File: src/rtl/aud_rmm_burst.sv
// aud_rmm_burst: burst sequencer in front of a single-access RMM engine.
// It breaks one burst (addr, len, size, dir) into single accesses. Each failed
// access is re-issued up to MAX_RETRY times. Data moves through a shared FIFO:
// the host pushes it in write mode and pops it in read mode.
// Ports:
//   clk_sys_i, rmm_rst            clock, async active-high reset
//   start_i/abort_i/dir_i/size_i/addr_i/len_i   burst control
//   hwr_* / hrd_* / fifo_count_o  host FIFO push/pop ports (pop is FWFT)
//   acc_*_o / acc_*_i             request/response to the RMM engine
//   busy_o/done_o/err_o/ovf_o/und_o/remaining_o  status
module aud_rmm_burst #(
    parameter int DATA_W    = 32,
    parameter int FIFO_AW   = 4,
    parameter int LEN_W     = 16,
    parameter int MAX_RETRY = 2
) (
    input  logic               clk_sys_i,
    input  logic               rmm_rst,
    input  logic               start_i,
    input  logic               abort_i,
    input  logic               dir_i,
    input  logic [1:0]         size_i,
    input  logic [31:0]        addr_i,
    input  logic [LEN_W-1:0]   len_i,
    input  logic [DATA_W-1:0]  hwr_dat_i,
    input  logic               hwr_we_i,
    output logic               hwr_full_o,
    output logic [DATA_W-1:0]  hrd_dat_o,
    input  logic               hrd_re_i,
    output logic               hrd_empty_o,
    output logic [FIFO_AW:0]   fifo_count_o,
    output logic [31:0]        acc_addr_o,
    output logic [DATA_W-1:0]  acc_dat_o,
    output logic [1:0]         acc_size_o,
    output logic               acc_we_o,
    output logic               acc_re_o,
    input  logic [DATA_W-1:0]  acc_dat_i,
    input  logic               acc_idle_i,
    input  logic               acc_err_i,
    output logic               busy_o,
    output logic               done_o,
    output logic               err_o,
    output logic               ovf_o,
    output logic               und_o,
    output logic [LEN_W-1:0]   remaining_o
);

    localparam int DEPTH = 1 << FIFO_AW;
    localparam int CW    = FIFO_AW + 1;
    localparam int RW    = $clog2(MAX_RETRY + 2);

    typedef enum logic [1:0] {IDLE, ISSUE, WAIT, DONE} state_t;

    state_t              state_q, state_d;
    logic [31:0]         addr_q;
    logic [LEN_W-1:0]    remaining_q;
    logic                dir_q;
    logic [1:0]          size_q;
    logic [RW-1:0]       retry_q;
    logic                abort_pend_q;
    logic                err_q, ovf_q, und_q;

    logic [DATA_W-1:0]   mem [DEPTH];
    logic [FIFO_AW-1:0]  wr_ptr_q, rd_ptr_q;
    logic [CW-1:0]       cnt_q;

    logic full, empty, misalign, bad_size, wait_first, can_issue;
    logic do_start, start_bad, do_issue, do_succ, do_retry, do_fail;
    logic eng_push, eng_pop, host_push, host_pop, push, pop, ovf_set, und_set;
    logic [DATA_W-1:0] fifo_head, push_dat;

    assign full       = (cnt_q == CW'(DEPTH));
    assign empty      = (cnt_q == '0);
    assign fifo_head  = mem[rd_ptr_q];
    assign bad_size   = (size_i == 2'b11) && (DATA_W == 32);
    // The request pulse is registered, so it is high exactly in WAIT's first cycle.
    assign wait_first = acc_we_o | acc_re_o;
    // A re-issue reuses the held data, so it does not depend on FIFO state.
    assign can_issue  = acc_idle_i && ((retry_q != '0) || (dir_q ? !empty : !full));

    always_comb begin
        misalign = 1'b0;
        case (size_i)
            2'b01:   misalign = addr_i[0];
            2'b10:   misalign = |addr_i[1:0];
            2'b11:   misalign = |addr_i[2:0];
            default: misalign = 1'b0;
        endcase
    end

    always_ff @(posedge clk_sys_i or posedge rmm_rst) begin
        if (rmm_rst) state_q <= IDLE;
        else         state_q <= state_d;
    end

    always_comb begin
        state_d   = state_q;
        do_start  = 1'b0;
        start_bad = 1'b0;
        do_issue  = 1'b0;
        do_succ   = 1'b0;
        do_retry  = 1'b0;
        do_fail   = 1'b0;
        case (state_q)
            IDLE: begin
                if (start_i) begin
                    if (len_i == '0)              state_d = DONE;
                    else if (bad_size || misalign) start_bad = 1'b1;
                    else begin
                        do_start = 1'b1;
                        state_d  = ISSUE;
                    end
                end
            end
            ISSUE: begin
                if (abort_i) state_d = IDLE;
                else if (can_issue) begin
                    do_issue = 1'b1;
                    state_d  = WAIT;
                end
            end
            WAIT: begin
                if (!wait_first && acc_idle_i) begin
                    if (abort_i || abort_pend_q) state_d = IDLE;
                    else if (acc_err_i) begin
                        if (retry_q == RW'(MAX_RETRY)) begin
                            do_fail = 1'b1;
                            state_d = IDLE;
                        end else begin
                            do_retry = 1'b1;
                            state_d  = ISSUE;
                        end
                    end else begin
                        do_succ = 1'b1;
                        state_d = (remaining_q == LEN_W'(1)) ? DONE : ISSUE;
                    end
                end
            end
            DONE:    state_d = IDLE;
            default: state_d = IDLE;
        endcase
    end

    // FIFO arbitration: an engine push takes the write port, and a colliding
    // host push is then dropped and flagged like an overflow.
    assign eng_push  = do_succ & ~dir_q;
    assign eng_pop   = do_issue & dir_q & (retry_q == '0);
    assign host_push = hwr_we_i & ~full & ~eng_push;
    assign push      = host_push | (eng_push & ~full);
    assign push_dat  = eng_push ? acc_dat_i : hwr_dat_i;
    assign host_pop  = hrd_re_i & ~empty;
    assign pop       = host_pop | eng_pop;
    assign ovf_set   = (hwr_we_i & (full | eng_push)) | (eng_push & full);
    assign und_set   = hrd_re_i & empty;

    always_ff @(posedge clk_sys_i) begin
        if (push) mem[wr_ptr_q] <= push_dat;
    end

    always_ff @(posedge clk_sys_i or posedge rmm_rst) begin
        if (rmm_rst) begin
            wr_ptr_q <= '0;
            rd_ptr_q <= '0;
            cnt_q    <= '0;
        end else begin
            if (push) wr_ptr_q <= wr_ptr_q + FIFO_AW'(1);
            if (pop)  rd_ptr_q <= rd_ptr_q + FIFO_AW'(1);
            case ({push, pop})
                2'b10:   cnt_q <= cnt_q + CW'(1);
                2'b01:   cnt_q <= cnt_q - CW'(1);
                default: cnt_q <= cnt_q;
            endcase
        end
    end

    always_ff @(posedge clk_sys_i or posedge rmm_rst) begin
        if (rmm_rst) begin
            addr_q       <= '0;
            remaining_q  <= '0;
            dir_q        <= 1'b0;
            size_q       <= '0;
            retry_q      <= '0;
            abort_pend_q <= 1'b0;
            acc_addr_o   <= '0;
            acc_dat_o    <= '0;
            acc_size_o   <= '0;
            acc_we_o     <= 1'b0;
            acc_re_o     <= 1'b0;
            err_q        <= 1'b0;
            ovf_q        <= 1'b0;
            und_q        <= 1'b0;
        end else begin
            acc_we_o     <= do_issue & dir_q;
            acc_re_o     <= do_issue & ~dir_q;
            abort_pend_q <= (state_q == WAIT) && (state_d == WAIT) && (abort_pend_q || abort_i);
            if (do_start) begin
                addr_q      <= addr_i;
                remaining_q <= len_i;
                dir_q       <= dir_i;
                size_q      <= size_i;
                retry_q     <= '0;
            end
            if (do_issue) begin
                acc_addr_o <= addr_q;
                acc_size_o <= size_q;
                if (eng_pop) acc_dat_o <= fifo_head;
            end
            if (do_succ) begin
                addr_q      <= addr_q + (32'd1 << size_q);
                remaining_q <= remaining_q - LEN_W'(1);
                retry_q     <= '0;
            end
            if (do_retry) retry_q <= retry_q + RW'(1);

            if (start_bad || do_fail) err_q <= 1'b1;
            else if (do_start)        err_q <= 1'b0;
            if (ovf_set)              ovf_q <= 1'b1;
            else if (do_start)        ovf_q <= 1'b0;
            if (und_set)              und_q <= 1'b1;
            else if (do_start)        und_q <= 1'b0;
        end
    end

    assign hwr_full_o   = full;
    assign hrd_empty_o  = empty;
    assign hrd_dat_o    = empty ? '0 : fifo_head;
    assign fifo_count_o = cnt_q;
    assign busy_o       = (state_q != IDLE);
    assign done_o       = (state_q == DONE);
    assign err_o        = err_q;
    assign ovf_o        = ovf_q;
    assign und_o        = und_q;
    assign remaining_o  = remaining_q;

endmodule

File: config.mk
export PLATFORM = asap7
export DESIGN_NAME = aud_rmm_burst
export DESIGN_NICKNAME = d
export VERILOG_FILES = /design/src/rtl/aud_rmm_burst.sv
export SDC_FILE = /design/constraint.sdc
export NUM_CORES = 1
export LEC_CHECK = 0
export BUFFER_PORTS_ARGS = -buffer_cell BUFx2_ASAP7_75t_R
export CAP_MARGIN = 0
export CORE_UTILIZATION = 60
export CORNER = TC
export DETAILED_ROUTE_END_ITERATION = 6
export PLACE_DENSITY_LB_ADDON = 0.15
export SYNTH_ARGS = -nofsm -noshare
export SYNTH_HDL_FRONTEND = slang
export SYNTH_SLANG_ARGS = --single-unit
File: constraint.sdc
# times in ps, capacitances in fF
create_clock -name clk_sys_i -period 585 [get_ports clk_sys_i]
set_input_delay 117 -clock clk_sys_i [delete_from_list [all_inputs] [get_ports clk_sys_i]]
set_output_delay 117 -clock clk_sys_i [all_outputs]
set_load 2 [all_outputs]
* Word level (Yosys, flattened, before mapping) *
Memories as Yosys holds them, arrays and structs flattened.
Cells that the tools add are included.

word-level totals
  memories kept = 1
  bits of input ports = 123
  output and inout bits = 128
  register bits = 140
  bits in writable memories = 512

memories
  name  depth  bits a word  read ports  clocked after memory_dff  write ports  line  RTL
  mem   16     32           1           0                         1            63    logic [DATA_W-1:0] mem [DEPTH];

cells by class
  shifts and indexed selects = 1
  reductions and logical operators = 26
  bitwise operators = 20
  add/subtract/negate cells = 7
  eq/ne operators = 12
  multiplexer cells = 54

operator list
  kind                                                                    number
  32-bit two-way mux                                                      4
  1-bit two-way mux                                                       33
  32-bit adder                                                            1
  16-bit two-way mux                                                      2
  1-bit by 2-bit left shift with 32-bit output, first input constant      1
  2-bit two-way mux                                                       12
  16-bit by 1-bit equality test with 1-bit output, second input constant  1
  16-bit logical NOT                                                      1
  16-bit by 1-bit subtractor with 16-bit output, second input constant    1
  2-bit equality test, second input constant                              7
  2-bit nonzero test                                                      7
  1-bit AND                                                               11
  5-bit case mux with 2 select lines                                      1
  4-bit by 1-bit adder with 4-bit output, second input constant           2
  2-bit case mux with 4 select lines                                      1
  2-bit by 1-bit equality test with 1-bit output, second input constant   3
  5-bit by 1-bit adder with 5-bit output, second input constant           1
  5-bit equality test, second input constant                              1
  5-bit logical NOT                                                       1
  1-bit OR                                                                5
  5-bit by 1-bit subtractor with 5-bit output, second input constant      1
  1-bit logical AND                                                       4
  2-bit logical NOT                                                       2
  1-bit logical OR                                                        4
  8 further kinds                                                         13

* Depth between registers and ports, before layout *
Gate-level depths: netlist of run 1.

  depth after elaboration = 13
  gate-level depth with buffers = 12

* Worst setup path after synthesis of run 1 *
No wires, ideal clock.

  path kind = input to register
  start = input port acc_idle_i
  end = register cnt_q[3] (netlist: fifo_count_o[3])
  data arrival time = 433.4 ps
  buffers on the path = 1
  setup time = 8.7 ps
  slack = 143.0 ps
  data required time = 576.3 ps
  stages = 11
  cells stage by stage = NAND3x1 > OR5x1 > AO221x1 > BUFx3 > AND2x2 > FAx1 > INVx1 > FAx1 > AND3x1 > AO21x1 > XNOR2x2

on the way
  cells in the longest elaborated chain, start to end = 9
  elaborated cells between the ends (all ways) = 19
  classes of those cells = eq/ne: 2; mux: 6; bitwise: 8; reduce/logical: 3

ends and longest elaborated chain
  element                                                                                line      RTL
  from (decl)                                                                            38        input logic acc_idle_i,
  1-bit logical AND, on equally long branches                                            79, 123
  1-bit two-way mux, on equally long branches                                            117, 123
  1-bit two-way mux, on equally long branches                                            116, 104
  1-bit two-way mux or 1-bit AND (tied branches)                                         104, 146
  1-bit AND or 1-bit NOT (tied branches)                                                 147, 148
  1-bit AND, on equally long branches                                                    147, 148
  1-bit OR, on equally long branches                                                     152, 149
  2-bit by 1-bit equality test with 1-bit output or 2-bit equality test (tied branches)  168       case ({push, pop})
  5-bit case mux with 2 select lines or 2-bit nonzero test (tied branches)               -
  to (signal assigned)                                                                   169       2'b10: cnt_q <= cnt_q + CW'(1);
  to (signal assigned)                                                                   170       2'b01: cnt_q <= cnt_q - CW'(1);
  to (signal assigned)                                                                   171       default: cnt_q <= cnt_q;
  to (decl)                                                                              65        logic [CW-1:0] cnt_q;

Several ways; a longest one is shown, not always the timed one.
A chain may end at the register's enable or synchronous reset.

* Worst setup path after layout of run 1 *
  start = register rd_ptr_q[0]
  end = output port hrd_dat_o[30]

on the way
  cells in the longest elaborated chain, start to end = 2

ends and longest elaborated chain
  element                  line  RTL
  from (decl)              64    logic [FIFO_AW-1:0] wr_ptr_q, rd_ptr_q;
  from (signal assigned)   167   if (pop) rd_ptr_q <= rd_ptr_q + FIFO_AW'(1);
  memory read 16 x 32 bit  -
  32-bit two-way mux       226   assign hrd_dat_o = empty ? '0 : fifo_head;
  to (decl)                28    output logic [DATA_W-1:0] hrd_dat_o,

No other way between the ends.

==> results.json, run 1 <==
{
  "status": "complete, but fails checks",
  "failed_checks": "setup timing",
  "r2r_end": "mem[14][3]",
  "gr-usage-m2_pct": 34.8,
  "ys_seq_area_share_pct": 42.5,
  "initial_core_util_pct": 60.9,
  "io_pins": 251,
  "vias_per_cell": 7.96,
  "p_leak_nw": 424,
  "crit_end": "hrd_dat_o[30]",
  "finalWeightedCongestion": 0.563,
  "die_h_um": 30.2,
  "routedWlPerCell_um": 2.58,
  "grt_pass1_wl_um": 15800,
  "grtUsageTotal_pct": 13.8,
  "clockBufferDepth": 3,
  "die-area_um2": 909,
  "p_sw_share_pct": 34.0,
  "cts_max_level": 2,
  "fillers": 4280,
  "synth_flop_cell": "DFFHQNx1",
  "synth_area_um2": 476,
  "finalClockSkew_ps": 10.1,
  "async_flop_share_pct": 21.5,
  "clock-sinks": 652,
  "pwr-share-seq_pct": 40.8,
  "overflow": 0,
  "global_route.usage.m3_pct": 26.0,
  "hold_path.class": "input pin to asynchronous set/reset pin",
  "max_slew_margin_pct": 25.9,
  "clk_latency_ps": 97,
  "path_class": "register to output port",
  "n_antenna_cell": 0,
  "final_nets": 3957,
  "timing.hold.ws_ps": 35.7,
  "vias": 32800,
  "r2r_slack_ps": 91,
  "synth.avg_cell_area_um2": 0.131,
  "netlist.area_leader.share_pct": 31.4,
  "critPathTopFamily": "compound AO/OA/AOI/OAI gates",
  "area_growth_pct": 5.91,
  "cts_tree": "built",
  "ant_nets": 0,
  "fmax_mhz": 1670,
  "yosysTopAreaCell": "DFFHQNx1",
  "cts_buffers": 36,
  "power_density_nw_per_um2": 13600,
  "die_w_um": 30.2,
  "wl_m2_um": 4100,
  "start_kind": "register",
  "max_stage_delay_ps": 83,
  "pwr-share-comb_pct": 44.3,
  "post-dp-hpwl_um": 6790,
  "fp.coreArea_um2": 781,
  "ys_types": 47,
  "drtIter0Drc": 790,
  "critPathBufInv": 3,
  "rr_worst_depth": 8,
  "cts-root-buf": "BUFx8",
  "fin_crit_sh_pct": 102,
  "setup_ws_ps": -12.5,
  "portBuffers": 250,
  "cp.arrival_ps": 480,
  "drv_cap": 0,
  "grt_max_degree": 113,
  "yosys-top-cells-area": "DFFHQNx1 31%, DFFASRHQNx1 11%, NAND2x1 9.7%",
  "yosys_warnings": 1,
  "first_global_vias": 28500,
  "busiest_layer": "M2",
  "m4_length_um": 1530,
  "firstDrtPassIters": 4,
  "synth_commonest_cells": "529 x NAND2x1, 512 x DFFHQNx1, 443 x OA21x2",
  "route.m3.wl_um": 4830,
  "crit_fanout": 86,
  "path_cells": "BUFx6f, BUFx12f, OA211x2, OA33x2, OA211x2, AND2x2, BUFx2",
  "ir_worst_vdd_mv": 5.85,
  "ys_ff_latch": 652,
  "p_int_mw": 4.52,
  "drive_gt1_share_pct": 36.4,
  "crit_cells": 7,
  "post-route-min-period_ps": 597,
  "cp-end-kind": "output port",
  "drt-total-wl_um": 10600,
  "slew_violations": 0,
  "cpMostUsedCell": "OA211x2",
  "syn_inst": 3635,
  "hold_viol": 0,
  "std_cell_rows": 103,
  "setup_viol": 2,
  "startpoint": "rd_ptr_q[0]",
  "yosysMostFrequentCell": "NAND2x1",
  "preCtsSetupSlack_ps": 63.8,
  "clkPwrFrac_pct": 14.9,
  "tightestPinTransition_ps": 237,
  "rr_startpoint": "state_q[0]",
  "required_ps": 468,
  "switchingPower_mw": 2.33,
  "slowest_stage": "OA211x2",
  "use_m4_pct": 5.04,
  "clkTransAtPathRegs_ps": 19,
  "drc": 0
}
[how the worst min path moves through the flow]
| stage | startpoint | to | slack, ps | cells after the start |
|---|---|---|---|---|
| 2_1_floorplan | mem[13][16] | mem[13][16] | 52 | 1 |
| 3_3_place_gp | mem[8][7] | mem[8][7] | 53 | 1 |
| 3_5_place_dp | mem[12][25] | mem[12][25] | 54 | 1 |
| 4_1_cts | rmm_rst | acc_dat_o[13] | 34 | 2 |
| 5_1_grt | rmm_rst | acc_dat_o[7] | 30 | 2 |
| 6_report | rmm_rst | acc_dat_o[16] | 36 | 2 |
[per-layer routing]
layer,part of all wire [%],vias to the layer above
M7,0,-
M6,0,0
M5,1.6,0
M4,14,146
M3,45,2144
M2,39,18200
M1,-,12300
[through the flow]
| stage | TNS [ps] | power, mW | util (%) | cells | area, µm² |
|---|---|---|---|---|---|
| after floorplan | 0 | 5.33 | - | 3774 | 482 |
| after global placement | 0 | 5.80 | 62.3 | 4045 | 486 |
| after global routing | -12.0 | 7.05 | 64.5 | 4116 | 504 |
| final | -20.9 | 6.84 | 64.5 | 4116 | 504 |
| after detailed placement | 0 | 5.82 | 62.3 | 4045 | 486 |
| after CTS | 0 | 6.83 | 64.4 | 4112 | 503 |
[cell usage in the layout (no fill, tap or decap), types with 184 or more instances in the layout]
master	n
BUFx2	251
AOI21x1	296
INVx1	408
OA211x2	212
NAND2x1	528
AND2x2	310
AO21x1	184
DFFHQNx1	512
OA21x2	443
[final cells by class]
type	count	area, µm²	area share [%]
clock buffer	51	14.6	2.90
clock inverter	13	1.52	0.301
inverter	410	18.0	3.57
multi-input combinational	2288	229	45.4
sequential	652	202	40.2
tap	258	7.52	1.49
tie	140	6.12	1.22
timing repair buffer	304	24.8	4.92
[kinds of logic (layout without fill, tap and decap cells)]
logic type / count (synthesis) / in the layout / synth area share [%]
flops: 652 / 652 / 42.5
compound gates: 1205 / 1205 / 27.3
simple gates: 1062 / 1062 / 20.0
buf+inv: 694 / 778 / 9.36
xor+xnor: 18 / 18 / 0.607
other cells: 1 / 140 / 0.00919
fa+ha+maj: 3 / 3 / 0.113
[what timing repair did]
action | in CTS | in global routing
hold buffers | 0 | 0
gates cloned | 1 | 1
resized for setup | 6 | 3
setup buffers | 2 | 3
pin swaps | 0 | 4
endpoints found under the setup margin | 23 | 26
[worst reg2reg max path, delay by kind of cell (launching register included)]
| kind | cells | stage delay [ps] |
|---|---|---|
| buffers and inverters | 3 | 126 |
| and+or+nand+nor | 3 | 149 |
| AOI/OAI and AO/OA | 2 | 104 |
| DFF | 1 | 95 |
[power groups by stage]
| stage | combinational (mW) | clock (mW) | sequential [mW] |
|---|---|---|---|
| final | 3.03 | 1.02 | 2.80 |
| after global routing | 3.17 | 1.06 | 2.83 |
| after CTS | 3.01 | 1.02 | 2.80 |
| after detailed placement | 2.98 | 0 | 2.85 |
| after global placement | 2.95 | 0 | 2.84 |
| after floorplan | 2.53 | 0 | 2.80 |
[flip-flops by register name (all words and copies together) (netlist names)]
register,count
mem,512
acc_addr_o,32
acc_dat_o,32
addr_q,32
remaining_o,16
fifo_count_o,5
rd_ptr_q,4
wr_ptr_q,4
acc_size_o,2
retry_q,2
size_q,2
state_q,2
abort_pend_q,1
acc_re_o,1
acc_we_o,1
dir_q,1
err_o,1
ovf_o,1
und_o,1
(Power assumes the default switching activity.)
==> run 2: changes to the inputs <==
--- a/config.mk
+++ b/config.mk
@@ -5,6 +5,7 @@
 export SDC_FILE = /design/constraint.sdc
 export NUM_CORES = 1
 export LEC_CHECK = 0
+export ABC_AREA = 1
 export BUFFER_PORTS_ARGS = -buffer_cell BUFx2_ASAP7_75t_R
 export CAP_MARGIN = 0
 export CORE_UTILIZATION = 60
==> run 2 against run 1 <==
The run still ends with setup timing unresolved. Total power rose by 4.1%. Synthesized area fell by 3.8%. Non-clock buffer count rose by 27. First-iteration DRC count rose by 15%. Worst setup slack improved by 12 ps. Critical path type unchanged. Largest power group unchanged. Count of clock-buffer cells in the layout rose by 1.
==> results.json, run 2 <==
{
  "synth_area_um2": 458,
  "regMostFlops": "mem",
  "fmax_mhz": 1710,
  "drt-total-wl_um": 10700,
  "vias": 32000,
  "synth.avg_cell_area_um2": 0.134,
  "critPathTopFamily": "compound AO/OA/AOI/OAI gates",
  "netlist.area_leader.share_pct": 32.6,
  "grt_pass1_wl_um": 16100,
  "cts_tree": "built",
  "final_common_cell": "AO21x1",
  "preCtsSetupSlack_ps": 48.7,
  "path_cells": "BUFx6f, BUFx16f, AO21x1, AO21x1, OA211x2, AO21x1, AO21x1, NAND2x1, AND2x2, BUFx2",
  "fin_crit_sh_pct": 100,
  "die_h_um": 29.6,
  "drive_gt1_share_pct": 26.2,
  "yosys-top-cells-area": "DFFHQNx1 33%, DFFASRHQNx1 12%, AO21x1 11%",
  "syn_inst": 3406,
  "clock-sinks": 652,
  "overflow": 0,
  "grt_max_degree": 165,
  "portBuffers": 250,
  "failed_checks": "setup timing",
  "ant_nets": 0,
  "cts-root-buf": "BUFx8",
  "grtUsageTotal_pct": 14.4,
  "placed_area_um2": 469,
  "area_growth_pct": 5.97,
  "vias_per_cell": 8.25,
  "setup_ws_ps": -0.823,
  "cts_max_level": 2,
  "crit_fanout": 105,
  "cp.arrival_ps": 469,
  "final_nets": 3720,
  "yosysTopAreaCell": "DFFHQNx1",
  "n_antenna_cell": 0,
  "ys_types": 42,
  "cpMostUsedCell": "AO21x1",
  "firstDrtPassIters": 6,
  "synth_flop_cell": "DFFHQNx1",
  "max_slew_margin_pct": 21.0,
  "tightestPinTransition_ps": 253,
  "io_pins": 251,
  "ir_worst_vdd_mv": 8.17,
  "drc": 0,
  "async_flop_share_pct": 21.5,
  "std_cell_rows": 102,
  "hold_viol": 0,
  "required_ps": 468,
  "drtIter0Drc": 905,
  "yosysMostFrequentCell": "AO21x1",
  "slew_violations": 0,
  "p_leak_nw": 377,
  "cp-end-kind": "output port",
  "routedWlPerCell_um": 2.75,
  "fin_area_um2": 485,
  "synth_commonest_cells": "559 x AO21x1, 512 x DFFHQNx1, 458 x NAND2x1",
  "clk_latency_ps": 95,
  "post-dp-hpwl_um": 6520,
  "power_density_nw_per_um2": 14700,
  "largest_register_ffs": 512,
  "status": "complete, but fails checks",
  "clkTransAtPathRegs_ps": 17,
  "start_kind": "register",
  "die_w_um": 29.6,
  "critPathBufInv": 3,
  "fp.coreArea_um2": 760,
  "final_cell_mix": "559 x AO21x1, 512 x DFFHQNx1, 458 x NAND2x1",
  "finalClockSkew_ps": 10.0,
  "holdBufCountCts": 0,
  "clockBufferDepth": 3,
  "first_global_vias": 29100,
  "fillers": 3918,
  "ys_ff_latch": 652,
  "finalWeightedCongestion": 0.583,
  "hold_path.class": "input pin to asynchronous set/reset pin",
  "setup_viol": 1,
  "drv_cap": 0,
  "yosys_warnings": 1,
  "die-area_um2": 877,
  "ys_seq_area_share_pct": 44.2,
  "initial_core_util_pct": 60.2,
  "post-route-min-period_ps": 586,
  "max_stage_delay_ps": 75,
  "slowest_stage": "DFFASRHQNx1",
  "cts_buffers": 37,
  "path_class": "register to output port"
}
[run 2: changes by cell type after synthesis, moves of 36 or more]
cell | before | now
AND2x2 | 312 | 65
AND3x1 | 25 | 65
AO21x1 | 184 | 559
AO221x1 | 13 | 49
AOI21x1 | 296 | 10
BUFx2 | 160 | 233
INVx1 | 409 | 183
NAND2x1 | 529 | 458
NOR2x1 | 44 | 231
OA211x2 | 212 | 88
OA21x2 | 443 | 355
OAI21x1 | 9 | 153
[run 2: cells by family (layout without fill, tap and decap cells)]
group,after synthesis,after routing,share of synthesized area [%]
AO/OA/AOI/OAI,1267,1267,28.1
XOR/XNOR,19,19,0.669
adder cells (fa/ha/maj),3,3,0.118
buffers and inverters,507,583,8.12
flip-flops,652,652,44.2
other,1,140,0.00955
AND/OR/NAND/NOR,957,957,18.7
[run 2: worst paths after layout]
kind                                       from              end  slack, ps  cells past startpoint
worst min-delay path                    rmm_rst    acc_dat_o[20]         38                      2
worst max-delay path                rd_ptr_q[0]    hrd_dat_o[28]       -0.8                     10
max in group asynchronous               rmm_rst      rd_ptr_q[1]        397                      3
worst max register to register  fifo_count_o[3]  fifo_count_o[3]         91                     18
worst min register to register       mem[1][10]       mem[1][10]         51                      1
min in group clk_sys_i                len_i[15]  remaining_o[15]         41                      3
[run 2: final cells by class]
cell class	count	area [µm²]	share of cell area (%)
Tap cell	256	7.46	1.54
Clock inverter	13	1.12	0.231
Sequential cell	652	202	41.7
Inverter	187	8.41	1.73
Clock buffer	52	13.0	2.68
Tie cell	140	6.12	1.26
Multi-Input combinational cell	2246	218	45.0
Timing Repair Buffer	331	28.3	5.84
[run 2: repair_timing]
action                                 in CTS  in global routing
resized for setup                           6                  8
pin swaps                                   0                  9
gates cloned                                0                  1
setup buffers                               0                  5
endpoints found under the hold margin       0                  0
setup endpoints to repair                  11                 30
[run 2: routing by layer]
metal  routed length, µm  vias up  GRT usage [%]
M1                     -    11700              -
M2                  3830    17700           34.9
M3                  5170     2390           29.7
M4                  1450      217           3.52
M5                   210        0           1.98
M6                     0        0              0
M7                     0        -              0
[run 2: report_power, final]
| part | switching [mW] | internal [mW] |
|---|---|---|
| Combinational | 1.53 | 1.74 |
| Sequential | 0.475 | 2.45 |
| Clock | 0.466 | 0.470 |
[run 2: per-stage QoR]
| stage | instances | setup TNS [ps] | total power, mW | hold slack (ps) | utilization, % |
|---|---|---|---|---|---|
| 6_report | 3877 | -0.823 | 7.12 | 38.0 | 63.8 |
| 5_1_grt | 3877 | -12.5 | 7.33 | 34.8 | 63.8 |
| 4_1_cts | 3871 | 0 | 7.08 | 34.0 | 63.7 |
| 3_5_place_dp | 3806 | 0 | 6.17 | 50.9 | 61.8 |
| 3_3_place_gp | 3806 | 0 | 6.12 | 50.7 | 61.8 |
| 2_1_floorplan | 3545 | 0 | 5.66 | 49.4 | - |
